Note: the PDK is modified. The flow below ran on IHP SG13G2 with a modified .lib file, in which the cells' delays, pin capacitances and power were randomly rescaled. The results are therefore not those of the original IHP SG13G2. The other PDK files (.lef, .gds, wire RC) are unchanged.

[config.mk]
export PLATFORM = ihp-sg13g2
export DESIGN_NAME = uart_tx_cfg_flat
export DESIGN_NICKNAME = d
export VERILOG_FILES = /design/src/rtl/uart_pkg.sv /design/src/rtl/uart_tx_cfg_if.sv /design/src/rtl/uart_baud_gen.sv /design/src/rtl/uart_tx_cfg.sv /design/src/flat_wrapper.sv
export SDC_FILE = /design/constraint.sdc
export NUM_CORES = 1
export LEC_CHECK = 0
export BUFFER_PORTS_ARGS = -buffer_cell sg13g2_buf_1
export CORE_UTILIZATION = 35
export CTS_CLUSTER_DIAMETER = 80
export DETAILED_ROUTE_END_ITERATION = 10
export GPL_TIMING_DRIVEN = 0
export LIB_FILES = /design/modified/sg13g2_stdcell_typ_1p20V_25C.lib
export PLACE_DENSITY = 0.62
export SETUP_SLACK_MARGIN = 0.02
export SYNTH_ARGS = -nofsm -noshare
export SYNTH_HDL_FRONTEND = slang
export SYNTH_HIERARCHICAL = 1
export SYNTH_SLANG_ARGS = --single-unit
[constraint.sdc]
create_clock -name CLK100MHZ -period 2.2 [get_ports CLK100MHZ]
set_clock_uncertainty 0.2 [all_clocks]
set_input_delay 0.11 -clock CLK100MHZ [delete_from_list [all_inputs] [get_ports CLK100MHZ]]
set_output_delay 0.11 -clock CLK100MHZ [all_outputs]
set_load 0.05 [all_outputs]
[src/rtl/uart_pkg.sv]
// uart_pkg: shared FSM encoding and parity modes for the UART transmitter
package uart_pkg;
  localparam int PAR_NONE = 0;
  localparam int PAR_EVEN = 1;
  localparam int PAR_ODD = 2;
  typedef enum logic [4:0] {
    IDLE  = 5'b00001,
    START = 5'b00010,
    DATA  = 5'b00100,
    PAR   = 5'b01000,
    STOP  = 5'b10000
  } state_t;
endpackage

[src/rtl/uart_tx_cfg_if.sv]
// uart_tx_cfg_if: valid/ready word handshake into the transmit FIFO
interface uart_tx_cfg_if #(parameter int DATA_BITS = 8);
  logic [DATA_BITS-1:0] tx_data;
  logic tx_valid;
  logic tx_ready;
  modport master(output tx_data, tx_valid, input tx_ready);
  modport slave(input tx_data, tx_valid, output tx_ready);
endinterface

[src/rtl/uart_baud_gen.sv]
// uart_baud_gen: bit-period counter, tick on the last cycle of each bit, held at zero by clear
module uart_baud_gen #(
  parameter int BAUD_DIV = 868
) (
  input  logic CLK100MHZ,
  input  logic reset,
  input  logic clear,
  output logic tick
);
  localparam int W = $clog2(BAUD_DIV);
  logic [W-1:0] cnt;
  assign tick = cnt == W'(BAUD_DIV - 1);
  always_ff @(posedge CLK100MHZ or posedge reset)
    if (reset) cnt <= '0;
    else cnt <= clear || tick ? '0 : cnt + W'(1);
endmodule

[src/rtl/uart_tx_cfg.sv]
// uart_tx_cfg: FIFO-buffered UART transmitter with configurable data, parity and stop bits
module uart_tx_cfg
  import uart_pkg::*;
#(
  parameter int BAUD_DIV   = 868,
  parameter int DATA_BITS  = 8,
  parameter int PARITY     = PAR_NONE,
  parameter int STOP_BITS  = 1,
  parameter int FIFO_DEPTH = 4
) (
  input  logic CLK100MHZ,
  input  logic reset,
  uart_tx_cfg_if.slave tx,
  output logic UART_RXD_OUT,
  output logic busy,
  output logic done,
  output logic [$clog2(FIFO_DEPTH):0] fifo_count
);
  localparam int AW = $clog2(FIFO_DEPTH);
  localparam int CW = AW + 1;
  localparam logic [CW-1:0] FULL = CW'(FIFO_DEPTH);
  localparam logic [3:0] LAST_D = 4'(DATA_BITS - 1);
  localparam logic [3:0] LAST_S = 4'(STOP_BITS - 1);
  state_t state, state_n;
  logic [DATA_BITS-1:0] mem [FIFO_DEPTH];
  logic [DATA_BITS-1:0] sh, sh_n, head;
  logic [AW-1:0] wp, rp;
  logic [3:0] idx, idx_n;
  logic par, par_n, line_n, en, tick, push, pop, empty;
  assign empty = fifo_count == '0;
  assign head = mem[rp];
  assign tx.tx_ready = en && fifo_count != FULL;
  assign push = tx.tx_valid && tx.tx_ready;
  assign busy = state != IDLE;
  uart_baud_gen #(.BAUD_DIV(BAUD_DIV)) u_baud (
    .CLK100MHZ(CLK100MHZ),
    .reset(reset),
    .clear(state == IDLE),
    .tick(tick)
  );
  // idx counts data bits in DATA and stop bits in STOP; a pop from IDLE or STOP reloads the frame
  always_comb begin
    state_n = state;
    sh_n = sh;
    idx_n = idx;
    par_n = par;
    pop = 1'b0;
    done = 1'b0;
    case (state)
      IDLE: pop = !empty;
      START: state_n = tick ? DATA : START;
      DATA: if (tick) begin
        sh_n = sh >> 1;
        idx_n = idx == LAST_D ? '0 : idx + 4'd1;
        state_n = idx != LAST_D ? DATA : PARITY != PAR_NONE ? PAR : STOP;
      end
      PAR: state_n = tick ? STOP : PAR;
      STOP: if (tick) begin
        done = idx == LAST_S;
        idx_n = done ? '0 : idx + 4'd1;
        pop = done && !empty;
        state_n = !done ? STOP : empty ? IDLE : START;
      end
      default: state_n = IDLE;
    endcase
    if (pop) begin
      sh_n = head;
      idx_n = '0;
      par_n = ^head ^ (PARITY == PAR_ODD);
      state_n = START;
    end
    line_n = state_n == START ? 1'b0 : state_n == DATA ? sh_n[0] : state_n == PAR ? par_n : 1'b1;
  end
  always_ff @(posedge CLK100MHZ or posedge reset)
    if (reset) begin
      state <= IDLE;
      sh <= '0;
      idx <= '0;
      par <= 1'b0;
      UART_RXD_OUT <= 1'b1;
      en <= 1'b0;
      wp <= '0;
      rp <= '0;
      fifo_count <= '0;
    end else begin
      state <= state_n;
      sh <= sh_n;
      idx <= idx_n;
      par <= par_n;
      UART_RXD_OUT <= line_n;
      en <= 1'b1;
      wp <= wp + AW'(push);
      rp <= rp + AW'(pop);
      fifo_count <= fifo_count + CW'(push) - CW'(pop);
    end
  always_ff @(posedge CLK100MHZ)
    if (push) mem[wp] <= tx.tx_data;
endmodule

[src/flat_wrapper.sv]
// flat-port wrapper written by rule: the top's interface ports become plain ports
module uart_tx_cfg_flat import uart_pkg::*;
#(
  parameter int BAUD_DIV   = 868,
  parameter int DATA_BITS  = 8,
  parameter int PARITY     = PAR_NONE,
  parameter int STOP_BITS  = 1,
  parameter int FIFO_DEPTH = 4
)
  (CLK100MHZ, reset, UART_RXD_OUT, busy, done, fifo_count, tx_tx_data, tx_tx_valid, tx_tx_ready);
  uart_tx_cfg_if #(.DATA_BITS(DATA_BITS)) tx_i ();
  input  logic CLK100MHZ;
  input  logic reset;
  output logic UART_RXD_OUT;
  output logic busy;
  output logic done;
  output logic [$clog2(FIFO_DEPTH):0] fifo_count;
  input wire logic [$bits(tx_i.tx_data)-1:0] tx_tx_data;
  input wire logic [$bits(tx_i.tx_valid)-1:0] tx_tx_valid;
  output wire logic [$bits(tx_i.tx_ready)-1:0] tx_tx_ready;
  assign tx_i.tx_data = tx_tx_data;
  assign tx_i.tx_valid = tx_tx_valid;
  assign tx_tx_ready = tx_i.tx_ready;
  uart_tx_cfg #(.BAUD_DIV(BAUD_DIV), .DATA_BITS(DATA_BITS), .PARITY(PARITY), .STOP_BITS(STOP_BITS), .FIFO_DEPTH(FIFO_DEPTH)) u_core (.CLK100MHZ(CLK100MHZ), .reset(reset), .tx(tx_i), .UART_RXD_OUT(UART_RXD_OUT), .busy(busy), .done(done), .fifo_count(fifo_count));
endmodule
[ihp-sg13g2_excerpts/config.mk]
# From ihp-sg13g2/config.mk (excerpt)
# A value set with ?= is a default, which the design's own settings replace.
export DONT_USE_CELLS += \
sg13g2_lgcp_1 \
sg13g2_sighold \
sg13g2_slgcp_1 \
sg13g2_dfrbp_2
export IO_PLACER_V ?= Metal2
export IO_PLACER_H ?= Metal3
export CORE_MARGIN ?= 17.5
export PLACE_DENSITY ?= 0.65
export MIN_ROUTING_LAYER    ?= Metal2
export MAX_ROUTING_LAYER    ?= Metal5
[ihp-sg13g2_excerpts/tech.lef]
# From ihp-sg13g2/lef/sg13g2_tech.lef (excerpt)
LAYER Metal1
  TYPE ROUTING ;
  DIRECTION HORIZONTAL ;
  PITCH 0.42 ;
  WIDTH 0.16 ;
END Metal1
LAYER Metal2
  TYPE ROUTING ;
  DIRECTION VERTICAL ;
  PITCH 0.48 ;
  WIDTH 0.20 ;
END Metal2
LAYER Metal3
  TYPE ROUTING ;
  DIRECTION HORIZONTAL ;
  PITCH 0.42 ;
  WIDTH 0.20 ;
END Metal3
LAYER Metal4
  TYPE ROUTING ;
  DIRECTION VERTICAL ;
  PITCH 0.48 ;
  WIDTH 0.20 ;
END Metal4
LAYER Metal5
  TYPE ROUTING ;
  DIRECTION HORIZONTAL ;
  PITCH 0.42 ;
  WIDTH 0.20 ;
END Metal5
# From ihp-sg13g2/lef/sg13g2_stdcell.lef (excerpt)
SITE CoreSite
  CLASS CORE ;
  SIZE 0.48 BY 3.78 ;
END CoreSite
[ihp-sg13g2_excerpts/setRC.tcl]
# From ihp-sg13g2/setRC.tcl (excerpt)
# kohm/um and pF/um, for estimates until the routed wires are extracted.
set_layer_rc -layer Metal2 -resistance 2.53519E-03 -capacitance 1.69121E-04
set_layer_rc -layer Metal3 -resistance 1.54329E-03 -capacitance 1.82832E-04
set_layer_rc -layer Metal4 -resistance 6.31424E-04 -capacitance 1.66454E-04
set_layer_rc -layer Metal5 -resistance 6.84051E-04 -capacitance 8.57431E-05
set_wire_rc -signal -resistance 2.07259E-03 -capacitance 1.73072E-04
set_wire_rc -clock -resistance 2.48603E-03 -capacitance 1.44812E-04
[ihp-sg13g2_excerpts/modified/cells.lib]
/* Modified .lib (not the original IHP SG13G2 values) */
/* Excerpt of the modified library that the flow read. It holds, for a selection of cell families,
   the type with the most instances after synthesis of the first run. It also covers part of the
   worst setup path after synthesis of the first run. Delay tables are given for some arcs of that
   path, cut to the rows and columns near its slews and loads. Where several tables fit an arc's
   edges, the slowest sets its delay; tables that set no delay on this path are left out. The other
   tables are samples, cut to their first index points. Other cells, attributes and tables are
   omitted. */
/* /design/modified/sg13g2_stdcell_typ_1p20V_25C.lib (modified) */
library (sg13g2_stdcell_typ_1p20V_25C) {
  delay_model : table_lookup;
  capacitive_load_unit (1,pf);
  leakage_power_unit : "1pW";
  time_unit : "1ns";
  voltage_unit : "1V";
  nom_voltage : 1.2;
  power_lut_template (POWER_7x7ds1) {
    variable_1 : input_transition_time;
    variable_2 : total_output_net_capacitance;
  }
  lu_table_template (TIMING_DELAY_7x7ds1) {
    variable_1 : input_net_transition;
    variable_2 : total_output_net_capacitance;
  }
  power_lut_template (passive_POWER_7x1ds1) {
    variable_1 : input_transition_time;
  }
  cell (sg13g2_a22oi_1) {
    area : 10.8486;
    cell_leakage_power : 97.2055;
    pin (Y) {
      direction : "output";
      function : "!((A1*A2)+(B1*B2))";
      timing () {
        related_pin : "B2";
        timing_sense : negative_unate;
        timing_type : combinational;
        when : "(A1 * !A2)";
        cell_rise (TIMING_DELAY_7x7ds1) {
          index_1 ("0.0186, 0.0966, 0.174");
          index_2 ("0.001, 0.0234");
          values ( \
            "0.0322587, 0.119653", \
            "0.0506341, 0.142991", \
            "0.0623041, 0.165244" \
          );
        }
      }
    }
    pin (A1) {
      direction : "input";
      capacitance : 0.00276221;
    }
    pin (A2) {
      direction : "input";
      capacitance : 0.00275516;
    }
    pin (B1) {
      direction : "input";
      capacitance : 0.0027037;
    }
    pin (B2) {
      direction : "input";
      capacitance : 0.0026837;
    }
  }
  cell (sg13g2_and4_1) {
    area : 14.5152;
    cell_leakage_power : 162.543;
    pin (X) {
      direction : "output";
      function : "(A*B*C*D)";
      timing () {
        related_pin : "A";
        timing_sense : positive_unate;
        timing_type : combinational;
        cell_rise (TIMING_DELAY_7x7ds1) {
          index_1 ("0.0186, 0.0966, 0.174");
          index_2 ("0.001, 0.0234, 0.039");
          values ( \
            "0.0728211, 0.125856, 0.15502", \
            "0.0920704, 0.145544, 0.174656", \
            "0.107792, 0.161853, 0.191158" \
          );
        }
      }
    }
    pin (A) {
      direction : "input";
      capacitance : 0.0021091;
    }
    pin (B) {
      direction : "input";
      capacitance : 0.00222125;
    }
    pin (C) {
      direction : "input";
      capacitance : 0.00221716;
    }
    pin (D) {
      direction : "input";
      capacitance : 0.00222424;
    }
  }
  cell (sg13g2_buf_2) {
    area : 9.072;
    cell_leakage_power : 232.378;
    pin (X) {
      direction : "output";
      function : "A";
    }
    pin (A) {
      direction : "input";
      capacitance : 0.00240972;
    }
  }
  cell (sg13g2_buf_8) {
    area : 23.5872;
    pin (X) {
      direction : "output";
      function : "A";
      timing () {
        related_pin : "A";
        timing_sense : positive_unate;
        timing_type : combinational;
        cell_rise (TIMING_DELAY_7x7ds1) {
          index_1 ("0.0186, 0.0966, 0.174");
          index_2 ("0.001, 0.1872");
          values ( \
            "0.0648097, 0.149305", \
            "0.108667, 0.194526", \
            "0.1372, 0.225337" \
          );
        }
      }
    }
    pin (A) {
      direction : "input";
      capacitance : 0.00788052;
    }
  }
  cell (sg13g2_dfrbpq_1) {
    area : 48.9888;
    cell_leakage_power : 490.095;
    pin (Q) {
      direction : "output";
      function : "IQ";
      timing () {
        related_pin : "CLK";
        timing_sense : non_unate;
        timing_type : rising_edge;
        cell_rise (TIMING_DELAY_7x7ds1) {
          index_1 ("0.0186, 0.0966");
          index_2 ("0.001, 0.0234, 0.039");
          values ( \
            "0.165691, 0.234849, 0.280764", \
            "0.205516, 0.275284, 0.321322" \
          );
        }
      }
    }
    pin (CLK) {
      direction : "input";
      capacitance : 0.00240962;
      internal_power () {
        rise_power (passive_POWER_7x1ds1) {
          index_1 ("0.0186, 0.0966");
          values ( \
            "0.0178958, 0.01727" \
          );
        }
      }
    }
    pin (D) {
      direction : "input";
      capacitance : 0.00123507;
    }
    pin (RESET_B) {
      direction : "input";
      capacitance : 0.00442539;
    }
    ff (IQ,IQN) {
      clear : "RESET_B'";
      clocked_on : "CLK";
      next_state : "D";
    }
  }
  cell (sg13g2_inv_1) {
    area : 5.4432;
    cell_leakage_power : 53.5527;
    pin (Y) {
      direction : "output";
      function : "!(A)";
      timing () {
        related_pin : "A";
        timing_sense : negative_unate;
        timing_type : combinational;
        cell_rise (TIMING_DELAY_7x7ds1) {
          index_1 ("0.0186, 0.0966");
          index_2 ("0.001, 0.0234, 0.039");
          values ( \
            "0.0193308, 0.0798031, 0.120449", \
            "0.0374434, 0.119736, 0.162001" \
          );
        }
      }
    }
    pin (A) {
      direction : "input";
      capacitance : 0.00286745;
    }
  }
  cell (sg13g2_mux2_1) {
    area : 18.144;
    cell_leakage_power : 285.753;
    pin (X) {
      direction : "output";
      function : "(!S*A0)+(S*A1)";
      timing () {
        related_pin : "S";
        timing_sense : negative_unate;
        timing_type : combinational;
        when : "(A0 * !A1)";
        cell_fall (TIMING_DELAY_7x7ds1) {
          index_1 ("0.0186, 0.0966");
          index_2 ("0.001, 0.0234");
          values ( \
            "0.128905, 0.190356", \
            "0.159953, 0.221337" \
          );
        }
      }
      internal_power () {
        related_pin : "S";
        rise_power (POWER_7x7ds1) {
          index_1 ("0.0186, 0.0966, 0.174");
          index_2 ("0.001, 0.0234, 0.039");
          values ( \
            "0.0145228, 0.0151318, 0.0151758", \
            "0.0143767, 0.0149548, 0.0150482", \
            "0.0143268, 0.0147916, 0.0148901" \
          );
        }
      }
    }
    pin (A0) {
      direction : "input";
      capacitance : 0.00266933;
    }
    pin (A1) {
      direction : "input";
      capacitance : 0.00276923;
    }
    pin (S) {
      direction : "input";
      capacitance : 0.0048483;
    }
  }
  cell (sg13g2_nand2b_1) {
    area : 9.072;
    cell_leakage_power : 109.325;
    pin (Y) {
      direction : "output";
      function : "!(!A_N*B)";
    }
    pin (A_N) {
      direction : "input";
      capacitance : 0.00197312;
    }
    pin (B) {
      direction : "input";
      capacitance : 0.00266233;
    }
  }
  cell (sg13g2_nand4_1) {
    area : 10.8864;
    pin (Y) {
      direction : "output";
      function : "!(A*B*C*D)";
      timing () {
        related_pin : "B";
        timing_sense : negative_unate;
        timing_type : combinational;
        cell_fall (TIMING_DELAY_7x7ds1) {
          index_1 ("0.0186, 0.0966, 0.174");
          index_2 ("0.001, 0.0234");
          values ( \
            "0.0576908, 0.20185", \
            "0.0786546, 0.227792", \
            "0.0935842, 0.252392" \
          );
        }
      }
    }
    pin (A) {
      direction : "input";
      capacitance : 0.00252651;
    }
    pin (B) {
      direction : "input";
      capacitance : 0.0026491;
    }
    pin (C) {
      direction : "input";
      capacitance : 0.00266558;
    }
    pin (D) {
      direction : "input";
      capacitance : 0.00263942;
    }
  }
  cell (sg13g2_nor2_1) {
    area : 7.2576;
    cell_leakage_power : 77.1189;
    pin (Y) {
      direction : "output";
      function : "!(A+B)";
    }
    pin (A) {
      direction : "input";
      capacitance : 0.00249336;
    }
    pin (B) {
      direction : "input";
      capacitance : 0.00239363;
    }
  }
  cell (sg13g2_nor4_2) {
    area : 21.7728;
    pin (Y) {
      direction : "output";
      function : "!(A+B+C+D)";
      timing () {
        related_pin : "B";
        timing_sense : negative_unate;
        timing_type : combinational;
        cell_rise (TIMING_DELAY_7x7ds1) {
          index_1 ("0.0966, 0.174");
          index_2 ("0.001, 0.0468, 0.078");
          values ( \
            "0.1041, 0.322247, 0.468305", \
            "0.117144, 0.339022, 0.485389" \
          );
        }
      }
    }
    pin (A) {
      direction : "input";
      capacitance : 0.00472228;
    }
    pin (B) {
      direction : "input";
      capacitance : 0.00468807;
    }
    pin (C) {
      direction : "input";
      capacitance : 0.00465109;
    }
    pin (D) {
      direction : "input";
      capacitance : 0.00453786;
    }
  }
  cell (sg13g2_o21ai_1) {
    area : 9.072;
    cell_leakage_power : 83.5824;
    pin (Y) {
      direction : "output";
      function : "!((A1+A2)*B1)";
      timing () {
        related_pin : "A1";
        timing_sense : negative_unate;
        timing_type : combinational;
        cell_rise (TIMING_DELAY_7x7ds1) {
          index_1 ("0.0186, 0.0966, 0.174");
          index_2 ("0.001, 0.0234, 0.039");
          values ( \
            "0.0701836, 0.234808, 0.347533", \
            "0.100116, 0.268834, 0.381856", \
            "0.119578, 0.297953, 0.411389" \
          );
        }
      }
    }
    pin (A1) {
      direction : "input";
      capacitance : 0.00252866;
    }
    pin (A2) {
      direction : "input";
      capacitance : 0.00250545;
    }
    pin (B1) {
      direction : "input";
      capacitance : 0.00240722;
    }
  }
  cell (sg13g2_or2_1) {
    area : 9.072;
    cell_leakage_power : 85.0223;
    pin (X) {
      direction : "output";
      function : "(A+B)";
    }
    pin (A) {
      direction : "input";
      capacitance : 0.00251812;
    }
    pin (B) {
      direction : "input";
      capacitance : 0.00234306;
    }
  }
  cell (sg13g2_or4_1) {
    area : 14.5152;
    pin (X) {
      direction : "output";
      function : "(A+B+C+D)";
      timing () {
        related_pin : "D";
        timing_sense : positive_unate;
        timing_type : combinational;
        cell_fall (TIMING_DELAY_7x7ds1) {
          index_1 ("0.0186, 0.0966");
          index_2 ("0.001, 0.0234");
          values ( \
            "0.113981, 0.184226", \
            "0.134927, 0.205458" \
          );
        }
      }
    }
    pin (A) {
      direction : "input";
      capacitance : 0.00263961;
    }
    pin (B) {
      direction : "input";
      capacitance : 0.00254709;
    }
    pin (C) {
      direction : "input";
      capacitance : 0.00251368;
    }
    pin (D) {
      direction : "input";
      capacitance : 0.00242994;
    }
  }
  cell (sg13g2_tiehi) {
    area : 7.2576;
    cell_leakage_power : 66.1954;
    pin (L_HI) {
      direction : "output";
      function : "1";
    }
  }
  cell (sg13g2_xnor2_1) {
    area : 14.5152;
    cell_leakage_power : 124.651;
    pin (Y) {
      direction : "output";
      function : "!(A^B)";
      timing () {
        related_pin : "B";
        timing_sense : positive_unate;
        timing_type : combinational;
        when : "A";
        cell_fall (TIMING_DELAY_7x7ds1) {
          index_1 ("0.0186, 0.0966, 0.174");
          index_2 ("0.001, 0.0234");
          values ( \
            "0.0568325, 0.12892", \
            "0.0821268, 0.156121", \
            "0.0985509, 0.173459" \
          );
        }
      }
      internal_power () {
        related_pin : "B";
        rise_power (POWER_7x7ds1) {
          index_1 ("0.0186, 0.0966");
          index_2 ("0.001, 0.0234");
          values ( \
            "0.0147957, 0.0147342", \
            "0.0141685, 0.0144617" \
          );
        }
      }
    }
    pin (A) {
      direction : "input";
      capacitance : 0.00640884;
    }
    pin (B) {
      direction : "input";
      capacitance : 0.00580067;
    }
  }
}
Results with the modified .lib:
==> Cells and area after synthesis of the first run, for the excerpt's cell types <==
{ "synth_cells_by_type": {"columns": ["cell_type", "count", "total_area_um2"], "rows": [
  ["dfrbpq_1", 69, 3380.2],
  ["mux2_1", 35, 635.0],
  ["inv_1", 19, 103.4],
  ["xnor2_1", 17, 246.8],
  ["o21ai_1", 16, 145.2],
  ["nor2_1", 16, 116.1],
  ["nand2b_1", 13, 117.9],
  ["a22oi_1", 8, 86.8],
  ["or2_1", 6, 54.4],
  ["nand4_1", 5, 54.4],
  ["buf_2", 4, 36.3],
  ["buf_8", 3, 70.8],
  ["and4_1", 3, 43.5],
  ["nor4_2", 2, 43.5],
  ["or4_1", 1, 14.5],
  ["tiehi", 1, 7.3],
  ["other types (21)", 74, 1027.0],
  ["total", 292, 6183.2]
]} }

==> Slew, load and delay along the worst setup path after synthesis of the first run <==
OpenSTA, ideal clock, no wires.
{ "synth_path_start": {"kind": "reg2reg", "launch_clock_arrival_ns": 0.0000} }
{ "synth_arcs": {"columns": ["cell_type", "pins", "edges", "input_transition_ns", "fanout", "output_load_pF", "arc_delay_ns"], "rows": [
  ["dfrbpq_1", "CLK -> Q", "rise -> rise", 0.0000, 7, 0.0215, 0.2193],
  ["nand4_1", "B -> Y", "rise -> fall", 0.1015, 2, 0.0070, 0.1200],
  ["nor4_2", "B -> Y", "fall -> rise", 0.0987, 11, 0.0275, 0.2307],
  ["nand2b_1", "B -> Y", "rise -> fall", 0.2276, 2, 0.0046, 0.0839],
  ["or4_1", "D -> X", "fall -> fall", 0.0526, 2, 0.0054, 0.1371],
  ["a22oi_1", "B2 -> Y", "fall -> rise", 0.0404, 1, 0.0080, 0.0652],
  ["buf_8", "A -> X", "rise -> rise", 0.0753, 5, 0.0362, 0.1129],
  ["mux2_1", "S -> X", "rise -> fall", 0.0392, 1, 0.0058, 0.1502],
  ["xnor2_1", "B -> Y", "fall -> fall", 0.0410, 1, 0.0012, 0.0649]
]} }
{ "synth_capture": {"arrival_ns": 1.1840, "required_time_ns": 1.8650, "slack_ns": 0.6809} }

Results with the modified .lib:
==> results of run 1 <==
## tightest hold or removal path, delay by kind of cell (launching register included)
family	cells	cell delay (ps)
AO/OA/AOI/OAI	1	20
flip-flops	1	190
AND/OR/NAND/NOR	1	50
## layer usage
layer	global-route usage [%]	part of all wire (%)	wire, um
Metal2	11.5	54	4970
Metal3	7.97	46	4220
Metal4	0	0.79	73
Metal5	0	0	0
## how the worst min path moves through the flow
stage	from	endpoint	slack [ps]	depth (start not counted)
floorplan	tx_tx_data[0]	u_core/mem[0][0]	40	1
global placement	u_core/par	u_core/par	80	2
detailed placement	u_core/par	u_core/par	80	2
CTS	u_core/u_baud/cnt[9]	u_core/u_baud/cnt[9]	90	2
global route	u_core/u_baud/cnt[9]	u_core/u_baud/cnt[9]	110	2
finish	u_core/par	u_core/par	90	2
## Yosys cell counts (all sizes together)
library cell and count:
a21o 1, mux2 35, nor2 16, nand3 7, mux4 8, o21ai 16
a221oi 5, tiehi 1, buf 11, inv 20, nand4 5, a21oi 7
or4 1, nand2b 14, nand3b 4, nand2 12, or2 7, nor4 5
and4 3, and3 1, dfrbpq 69, nor3 7, xnor2 17, a22oi 8
xor2 5, nor2b 4, or3 3
## state kept, by name, summed over array words and instances, names as in the netlist
signal,count
u_core/mem,32
u_core/u_baud/cnt,10
u_core/sh,8
u_core/state,5
u_core/idx,4
u_core/fifo_count,3
u_core/rp,2
u_core/wp,2
u_core/UART_RXD_OUT,1
u_core/en,1
u_core/par,1
## per-stage QoR
step | power [mW] | worst slack (ps) | hold slack (ps) | instances | instance area [um^2]
after floorplan | 5.70 | 681 | 35.8 | 324 | 6420
after global placement | 5.95 | 445 | 75.4 | 341 | 6540
after detailed placement | 6.02 | 165 | 81.7 | 354 | 6630
after CTS | 7.28 | 146 | 94.6 | 392 | 7290
after global routing | 7.49 | 44.4 | 107 | 392 | 7290
final | 7.23 | 202 | 90.4 | 392 | 7290
## kinds of logic after synthesis
| logic type | after synthesis | synth area share [%] |
|---|---|---|
| simple gates | 89 | 13.9 |
| flops | 69 | 54.7 |
| mux | 43 | 15.2 |
| compound gates | 37 | 6.25 |
| buf+inv | 31 | 4.72 |
| xor+xnor | 22 | 5.16 |
| other cells | 1 | 0.117 |
## layout make-up
| type | instances | area share, % |
|---|---|---|
| buffer | 11 | 2.49 |
| clock buffer | 28 | 6.74 |
| inverter | 20 | 1.52 |
| multi-input combinational | 191 | 34.3 |
| sequential | 69 | 46.4 |
| tie | 33 | 3.29 |
| timing repair buffer | 40 | 5.25 |
## power groups by stage
stage	clock network, mW	registers [mW]	logic [mW]
floorplan	0	4.07	1.63
global placement	0	4.08	1.87
detailed placement	0	4.10	1.93
CTS	1.27	4.06	1.95
global route	1.33	4.10	2.06
finish	1.24	4.06	1.93
## repair_timing
action / in CTS / in global routing
setup endpoints to repair: 0 / 9
gates resized for setup: 0 / 1
endpoints found under the hold margin: 42 / 0
hold buffers: 10 / 0
==> run metrics, run 1 <==
status=finished, violations left; failing checks=max-fanout violations; unrepaired setup endpoints after global routing=no; count of port buffers added during placement=17; die boundary height=~170 um; final max-slew violation count=0; CP bufs+invs=4; class of the most critical hold timing path=reg -> reg; sequential share of the synthesized area=between 50% and 60%; post-synthesis instance area=between 6000 and 7000 um^2; Crit. path cell count=10; number of rows in the core area=34; share of the clock period used by the worst path after layout=90.8%; num ports=18; aggregate global routing overflow=0; post-detailed-routing wire length=approximately 9300 um; critical path endpoint=u_core/sh[0]; overall die area=between 20000 and 30000 um^2; Crit path max-delay family=buffers and inverters; initial antenna violation count=0; number of inserted filler cells in the final layout=a little over 1000; final-layout setup total negative slack=0 ps; count of endpoints failing setup in the final report=0; synthesis-to-layout area growth=17.9%; multi-input gate area in the final layout=2500 um^2; largest incremental delay on the critical path=270 ps; net switching fraction of the power=15.8%; diode insertion count for antenna repair=0; share of power burned in combinational logic=approximately a quarter; launching point of the worst reg2reg path=u_core/u_baud/cnt[0]; number of well taps=0; Peak Freq=about 500 MHz; latest clock arrival within the worst-skew pair=370 ps; most frequent cells in the layout=dfrbpq_1, mux2_1, tiehi, buf_1; number of max-cap violations=0; Iteration-0 DRC Markers=71; Sequential cell area=3380 um^2; worst-path fanout max=8; CTS max path bufs=2; type of the worst setup path=reg -> reg; Starting Density=36.3%; global-route wire length before repair=around 16000 um; Slew headroom=just over 80%; pins over their fanout limit=1; iteration count of the initial detailed-routing pass=4; crit path max-delay cell type=dfrbpq_1; number of clock sinks seen by CTS=about 70; Syn. warnings=5; Post-Syn Instances=292; Final min period=between 1500 and 2000 ps; required time of the critical path=~2300 ps; critical path startpoint category=register; sequential cell fraction of total power=56.1%; Worst setup EP type=register; routed wire length per instance=23.6 um; cell internal power dissipation=between 6 and 7 mW; Register-to-Register Path Depth=10; maximum vdd drop=slightly above 0.009 V; FF-to-FF setup slack=200 ps; H-Tree Level Count=4; number of nets at the end of the flow=a little under 400; most common library cell in the layout ignoring fill and taps=dfrbpq_1; leakage power total=734 nW; number of setup buffers added after CTS=0; leading area contributor after synthesis=dfrbpq_1; die width=about 170 um; Critical Path Start=u_core/u_baud/cnt[0]; Worst Path Arrival=approximately 2100 ps; total track usage=roughly 4.8%; # DRC=0; switching power summed over all nets=~1.1 mW; CTS tree=done; Avg Inst Size Synth=21.2 um^2; Tightest Pin Transition=about 430 ps; area share of the largest cell type after synthesis=between 50% and 60%; core occupancy in the finished layout=42.8%; routed via count=roughly 2300; final RePlAce weighted congestion=between 0.4 and 0.5; Inserted Clock Buffers=17; power density cells=about 990 nW/um^2; Antenna Nets Post-Route=0; area of the core=17000 um^2; reg2reg end=u_core/sh[0]; total of flip-flops plus latches after synthesis=69; cells along the critical path=nand4_1 -> nor4_2 -> buf_2 -> nand2b_1 -> or4_1 -> a22oi_1 -> buf_8 -> buf_16 -> buf_1 -> mux2_1; maximum number of pins on one net before global-route repair=17; ratio of cells with drive above 1 in the final layout=a little under an eighth; synth top area cells=dfrbpq_1, mux2_1, mux4_1, xnor2_1, o21ai_1; number of global-route vias before repair=2544; Final Hold Fails=0; number of vias per cell after detailed routing=slightly below 6; total half-perimeter wirelength after legalization and detailed placement=between 6000 and 7000 um; synth unique cells=37; CTS Root Buffer Type=buf_4; part of the total power dissipated in the clock network=17.2%; clock transition at the registers of the reported paths=approximately 40 ps
No activity file was read; power rests on OpenSTA's default activity.
==> inputs of run 2 (changes only) <==
--- a/config.mk
+++ b/config.mk
@@ -7,6 +7,7 @@
 export LEC_CHECK = 0
 export BUFFER_PORTS_ARGS = -buffer_cell sg13g2_buf_1
 export CORE_UTILIZATION = 35
+export CTS_BUF_LIST = sg13g2_buf_8 sg13g2_buf_16
 export CTS_CLUSTER_DIAMETER = 80
 export DETAILED_ROUTE_END_ITERATION = 10
 export GPL_TIMING_DRIVEN = 0
Results with the modified .lib:
==> run 2 against run 1 <==
Net effect: the flow still finishes with violations (max-fanout violations); worst hold slack gained 0.67 ps; core utilization grew 1.9 points; clock power grew 60%; via count grew 0.99%; global-route usage grew 0.21 points; power grew 10%; first-iteration DRC count grew 73%; routed wire length grew 2.9%; critical path type unchanged; sequential power is essentially flat; largest power group unchanged.
==> run metrics, run 2 (synthesized netlist as in run 1, its figures left out) <==
iteration count of the initial detailed-routing pass=4 (unchanged); die width=168 um (unchanged); total half-perimeter wirelength after legalization and detailed placement=6550 um (unchanged); number of inserted filler cells in the final layout=983 (-2.8%); number of rows in the core area=34 (unchanged); Final min period=1990 ps (-11.4 ps); Tightest Pin Transition=427 ps (-2.41 ps); overall die area=28200 um^2 (unchanged); synthesis-to-layout area growth=23.0%; Worst Path Arrival=2000 ps (-50 ps); number of nets at the end of the flow=394 (unchanged); Worst setup EP type=register; Peak Freq=503 MHz (+0.57%); largest registers in the final layout=u_core/mem x32, u_core/u_baud/cnt x10, u_core/sh x8; worst-path fanout max=8 (unchanged); required time of the critical path=2210 ps (-40 ps); Iteration-0 DRC Markers=123 (+73%); count of port buffers added during placement=17 (unchanged); die boundary height=168 um (unchanged); part of the total power dissipated in the clock network=25.0% (+7.8 points); area of the core=17000 um^2 (unchanged); switching power summed over all nets=1.24 mW (+8.6%); CTS max path bufs=2 (unchanged); largest incremental delay on the critical path=270 ps (about the same); critical path startpoint category=register; unrepaired setup endpoints after global routing=no; failing checks=max-fanout violations; number of global-route vias before repair=2579 (+1.4%); leakage power total=725 nW (-1.3%); final max-slew violation count=0 (unchanged); maximum vdd drop=0.0156 V (+68%); global-route wire length before repair=15900 um (+2.4%); Crit path max-delay family=buffers and inverters; CTS Root Buffer Type=buf_8; type of the worst setup path=reg -> reg; cell internal power dissipation=6.75 mW (+11%); number of vias per cell after detailed routing=5.99 (+0.99%); cells along the critical path=nand4_1 -> nor4_2 -> buf_2 -> nand2b_1 -> or4_1 -> a22oi_1 -> buf_8 -> buf_16 -> buf_1 -> mux2_1; final-layout setup total negative slack=0 ps (unchanged); aggregate global routing overflow=0 (unchanged); share of the clock period used by the worst path after layout=90.3% (-0.52 points); Slew headroom=83.0% (+0.096 points); net switching fraction of the power=15.5% (-0.27 points); Starting Density=36.3% (unchanged); most frequent cells in the layout=dfrbpq_1, mux2_1, tiehi, buf_1, inv_1; initial antenna violation count=0 (unchanged); H-Tree Level Count=4 (unchanged); power density cells=1050 nW/um^2 (+5.9%); pins over their fanout limit=1 (unchanged); maximum number of pins on one net before global-route repair=17 (unchanged); status=finished, violations left; register name with the most flops=u_core/mem; number of well taps=0 (unchanged); clock transition at the registers of the reported paths=30 ps (about the same); FF-to-FF setup slack=210 ps (about the same); total track usage=4.98% (+0.21 points); # DRC=0 (unchanged); count of endpoints failing setup in the final report=0 (unchanged); post-detailed-routing wire length=9530 um (+2.9%); Total Power=7.99 mW (+10%); Antenna Nets Post-Route=0 (unchanged); Inserted Clock Buffers=17 (unchanged); routed wire length per instance=24.3 um (+2.9%); class of the most critical hold timing path=reg -> reg; CTS tree=done; routed via count=2349 (+0.99%); most common library cell in the layout ignoring fill and taps=dfrbpq_1; diode insertion count for antenna repair=0 (unchanged); Final Hold Fails=0 (unchanged); ratio of cells with drive above 1 in the final layout=8.67% (-2.8 points); latest clock arrival within the worst-skew pair=330 ps (-40 ps); crit path max-delay cell type=dfrbpq_1; number of max-cap violations=0 (unchanged); Largest register FFs=32 (unchanged); share of power burned in combinational logic=24.2% (-2.5 points); final RePlAce weighted congestion=0.462 (unchanged); num ports=18 (unchanged); number of clock sinks seen by CTS=69 (unchanged); CP bufs+invs=4 (unchanged); sequential cell fraction of total power=50.9% (-5.2 points)
run 2: changes by cell type in the layout (fill, tap and decap cells not counted):
cell and delta:
buf_16 +16, buf_8 -15, buf_2 -11, inv_1 +11
buf_4 -1
run 2: power by group through the flow:
stage               Sequential, mW  Clock, mW  Combinational [mW]
finish                        4.06       1.99                1.93
floorplan                     4.07          0                1.63
global route                  4.11       2.08                2.06
detailed placement            4.10          0                1.93
global placement              4.08          0                1.87
CTS                           4.07       2.02                1.95
run 2: worst paths after layout:
path                                       from              endpoint  cells past startpoint
max                        u_core/u_baud/cnt[0]          u_core/sh[0]                     10
min                                  u_core/par            u_core/par                      2
max reg2reg                u_core/u_baud/cnt[0]          u_core/sh[0]                     10
min reg2reg                          u_core/par            u_core/par                      2
max in group asynchronous                 reset             u_core/en                      5
min in group asynchronous                 reset  u_core/u_baud/cnt[9]                      3
run 2: routing by layer:
layer	GRT usage (%)	routed length (um)	up-vias
Metal1	-	-	1258
Metal3	8.11	4250	27
Metal2	12.3	5160	1064
Metal5	0	0	-
Metal4	0	121	0
run 2: layout make-up:
cell class / count / area, um^2 / area share [%]
Sequential cell: 69 / 3380 / 44.4
Inverter: 20 / 111 / 1.45
Clock inverter: 11 / 59.9 / 0.787
Timing Repair Buffer: 40 / 383 / 5.03
Multi-Input combinational cell: 191 / 2500 / 32.9
Tie cell: 33 / 240 / 3.15
Buffer: 11 / 181 / 2.38
Clock buffer: 17 / 749 / 9.85
run 2: timing repair:
item                       CTS  global route
setup buffers                0             0
setup endpoints to repair    0             7
hold endpoints to repair    38             0
hold buffers                10             0
resized for setup            0             1
run 2: worst reg2reg max path: stages, from the launching register on:
cell and delay (ps):
dfrbpq_1 270, nand4_1 140, nor4_2 180, buf_2 190
nand2b_1 70, or4_1 150, a22oi_1 70, buf_8 120
buf_16 80, buf_1 190, mux2_1 190
run 2: stage by stage:
step	instance area, um^2	worst slack, ps	cells	util (%)	hold slack [ps]
floorplan	6420	681	324	-	35.8
global placement	6540	445	341	38.4	75.4
detailed placement	6630	165	354	39.0	81.7
CTS	7610	142	392	44.7	92.8
global route	7610	32.0	392	44.7	105
finish	7610	213	392	44.7	91.0
==> inputs of run 3 (changes only) <==
--- a/config.mk
+++ b/config.mk
@@ -5,6 +5,7 @@
 export SDC_FILE = /design/constraint.sdc
 export NUM_CORES = 1
 export LEC_CHECK = 0
+export ABC_AREA = 1
 export BUFFER_PORTS_ARGS = -buffer_cell sg13g2_buf_1
 export CORE_UTILIZATION = 35
 export CTS_BUF_LIST = sg13g2_buf_8 sg13g2_buf_16
Results with the modified .lib:
==> run 3 against run 2 <==
Net effect: the flow still finishes with violations (max-fanout violations); sequential share of layout area decreased by 0.98 points; worst setup slack better by 160 ps; design area up 2.3%; fmax increased by 8.7%; clock power hardly changed; routed wire length is 5.4% higher; first-iteration DRC count shrank 28%; flip-flop and latch count did not move; die area increased by 2.2%; sequential power is 12% lower; worst hold slack got worse by 3.8 ps; critical path type unchanged.
==> run metrics, run 3 <==
part of the total power dissipated in the clock network=30.7% (+5.7 points); total of cells resized after clock tree synthesis=0 (unchanged); CP most frequent cell=nand2_1; Register-to-Register Path Depth=14 (+4); Iteration-0 DRC Markers=89 (-28%); Sequential cell area=3380 um^2 (unchanged); overall die area=28800 um^2 (+2.2%); FF-to-FF setup slack=370 ps (+160 ps); Worst Hold Launch=u_core/par; worst hold path cell count=2 (unchanged); Starting Density=35.8% (-0.56 points); Peak Freq=547 MHz (+8.7%); type of the worst setup path=reg -> reg; iteration count of the initial detailed-routing pass=4 (unchanged); sequential cell fraction of total power=55.5% (+4.6 points); area of the core=17800 um^2 (+4.4%); crit path max-delay cell type=buf_1; total of flip-flops plus latches after synthesis=69 (unchanged); cell internal power dissipation=5.61 mW (-17%); synth top area cells=dfrbpq_1, nand2_1, mux2_1, a21oi_1, inv_1; pins over their fanout limit=1 (unchanged); maximum vdd drop=0.0148 V (-5.4%); most frequent cells in the layout=nand2_1, dfrbpq_1, inv_1, tiehi, mux2_1; Slew headroom=89.0% (+6.1 points); die boundary height=170 um (+1.1%); largest incremental delay on the critical path=250 ps (-20 ps); largest registers in the final layout=u_core/mem x32, u_core/u_baud/cnt x10, u_core/sh x8; number of clock sinks seen by CTS=69 (unchanged); total track usage=5.28% (+0.30 points); number of vias per cell after detailed routing=5.43 (-9.4%); hold_ws=87.3 ps (-3.76 ps); number of inserted filler cells in the final layout=1058 (+7.6%); die width=170 um (+1.1%); final-layout setup total negative slack=0 ps (unchanged); clock transition at the registers of the reported paths=30 ps (about the same); register name with the most flops=u_core/mem; count of endpoints failing setup in the final report=0 (unchanged); final RePlAce weighted congestion=0.467 (+1.1%); Inserted Clock Buffers=17 (unchanged); CTS tree=done; share of the clock period used by the worst path after layout=83.1% (-7.2 points); sequential share of the synthesized area=53.2% (-1.5 points); synth unique cells=31 (-16%); most frequently used flop master after synthesis=dfrbpq_1; aggregate global routing overflow=0 (unchanged); leading area contributor after synthesis=dfrbpq_1; most common library cell in the layout ignoring fill and taps=nand2_1; net switching fraction of the power=13.3% (-2.2 points); unrepaired setup endpoints after global routing=no; number of global-route vias before repair=2742 (+6.3%); cells along the critical path=buf_8 -> buf_1 -> buf_8 -> buf_1 -> a21oi_1 -> nand2_1 -> nand2_1 -> xnor2_1 -> nor2_1 -> nor2_1 -> nand2_1 -> nand3_1 -> nand3_1 -> nand2_1; number of well taps=0 (unchanged); CTS max path bufs=2 (unchanged); power density cells=832 nW/um^2 (-21%); Post-Syn Instances=374 (+28%); post-synthesis instance area=6360 um^2 (+2.8%); leakage power total=762 nW (+5.2%); routed via count=2572 (+9.5%); initial antenna violation count=0 (unchanged); worst-path fanout max=8 (unchanged); status=finished, violations left; share of power burned in combinational logic=13.8% (-10 points); Worst setup EP type=register; Final min period=1830 ps (-159 ps); required time of the critical path=2210 ps (about the same); Tightest Pin Transition=275 ps (-152 ps); count of port buffers added during placement=17 (unchanged); routed wire length per instance=21.2 um (-13%); Antenna Nets Post-Route=0 (unchanged); Avg Inst Size Synth=17.0 um^2 (-20%); Crit path max-delay family=buffers and inverters; hold endpoint=u_core/par; class of the most critical hold timing path=reg -> reg; most instantiated cells after synthesis=nand2_1, dfrbpq_1, inv_1; Largest register FFs=32 (unchanged); reg2reg end=u_core/UART_RXD_OUT; total half-perimeter wirelength after legalization and detailed placement=7320 um (+12%); post-detailed-routing wire length=10000 um (+5.4%); number of nets at the end of the flow=476 (+21%); area share of the largest cell type after synthesis=53.2% (-1.5 points); failing checks=max-fanout violations; global-route wire length before repair=17000 um (+7.2%); Worst Path Arrival=1840 ps (-160 ps); Final Hold Fails=0 (unchanged); switching power summed over all nets=0.861 mW (-31%); num ports=18 (unchanged); maximum number of pins on one net before global-route repair=17 (unchanged); CTS Root Buffer Type=buf_8; most common cell in the netlist=nand2_1; number of max-cap violations=0 (unchanged); launching point of the worst reg2reg path=u_core/rp[0]; multi-input gate area in the final layout=2530 um^2 (+1.0%); synthesis-to-layout area growth=22.4%; critical path startpoint category=register; CP bufs+invs=4 (unchanged); H-Tree Level Count=4 (unchanged); Syn. warnings=5 (unchanged); latest clock arrival within the worst-skew pair=330 ps (about the same); ratio of cells with drive above 1 in the final layout=10.5% (+1.9 points); number of rows in the core area=35 (+2.9%); # DRC=0 (unchanged); diode insertion count for antenna repair=0 (unchanged); final max-slew violation count=0 (unchanged)
[run 3: cell count changes after synthesis, sizes merged, moves of 8 or more]
cell,previous run,this run
a21oi,7,23
inv,20,42
mux4,8,0
nand2,12,97
nand2b,14,5
nand3,7,15
nor2,16,29
o21ai,16,6
[run 3: cell type report]
type                            count  share of cell area, %
Inverter                           42                   3.24
Clock inverter                     11                  0.770
Clock buffer                       17                   9.63
Buffer                             10                   2.43
Multi-Input combinational cell    252                   32.5
Sequential cell                    69                   43.4
Tie cell                           33                   3.08
Timing Repair Buffer               40                   4.90
[run 3: worst max-delay path by stage]
| stage | cells past startpoint | startpoint | slack [ps] | end |
|---|---|---|---|---|
| floorplan | 7 | u_core/fifo_count[0] | 650 | u_core/mem[1][0] |
| global placement | 10 | u_core/u_baud/cnt[5] | 820 | u_core/fifo_count[1] |
| detailed placement | 14 | u_core/rp[0] | 370 | u_core/UART_RXD_OUT |
| CTS | 14 | u_core/rp[0] | 360 | u_core/UART_RXD_OUT |
| global route | 14 | u_core/rp[0] | 190 | u_core/UART_RXD_OUT |
| finish | 14 | u_core/rp[0] | 370 | u_core/UART_RXD_OUT |
[run 3: metal layers]
layer | routed length [um] | global-route usage [%] | up-vias | part of all wire [%]
Metal5 | 0 | 0 | - | 0
Metal3 | 4450 | 8.43 | 30 | 44
Metal2 | 5490 | 13.2 | 1123 | 55
Metal1 | - | - | 1419 | -
Metal4 | 98 | 0 | 0 | 0.98
[run 3: cells by family after synthesis]
kind of cell | Yosys count | synth area share [%]
flops | 69 | 53.2
simple gates | 174 | 22.7
buf+inv | 52 | 6.93
compound gates | 32 | 4.71
mux | 32 | 9.13
other cells | 1 | 0.114
xor+xnor | 14 | 3.20
[run 3: timing repair]
item / CTS / global route
hold buffers: 10 / 0
hold endpoints to repair: 39 / 0
setup buffers: 0 / 0
[run 3: worst reg2reg max path: cells and delay by family, from the launching register on]
family / cells / stage delay [ps]
buffers and inverters: 4 / 700
AND/OR/NAND/NOR: 8 / 440
flip-flops: 1 / 200
XOR/XNOR: 1 / 120
AO/OA/AOI/OAI: 1 / 80
[run 3: power by group through the flow]
stage          clock network (mW)  logic, mW  registers [mW]
4_1_cts                      2.01      0.900            3.60
3_3_place_gp                    0      0.858            3.62
3_5_place_dp                    0      0.881            3.62
5_1_grt                      2.07      0.973            3.62
6_report                     1.99      0.895            3.59
2_1_floorplan                   0      0.716            3.62
[run 3: metrics by stage]
stage | instances | power, mW | area (um^2) | utilization [%] | setup slack (ps)
final | 474 | 6.48 | 7780 | 43.8 | 372
after global routing | 474 | 6.67 | 7780 | 43.8 | 188
after CTS | 474 | 6.51 | 7780 | 43.8 | 357
after detailed placement | 436 | 4.51 | 6810 | 38.3 | 375
after floorplan | 406 | 4.34 | 6590 | - | 653
after global placement | 423 | 4.47 | 6710 | 37.8 | 819
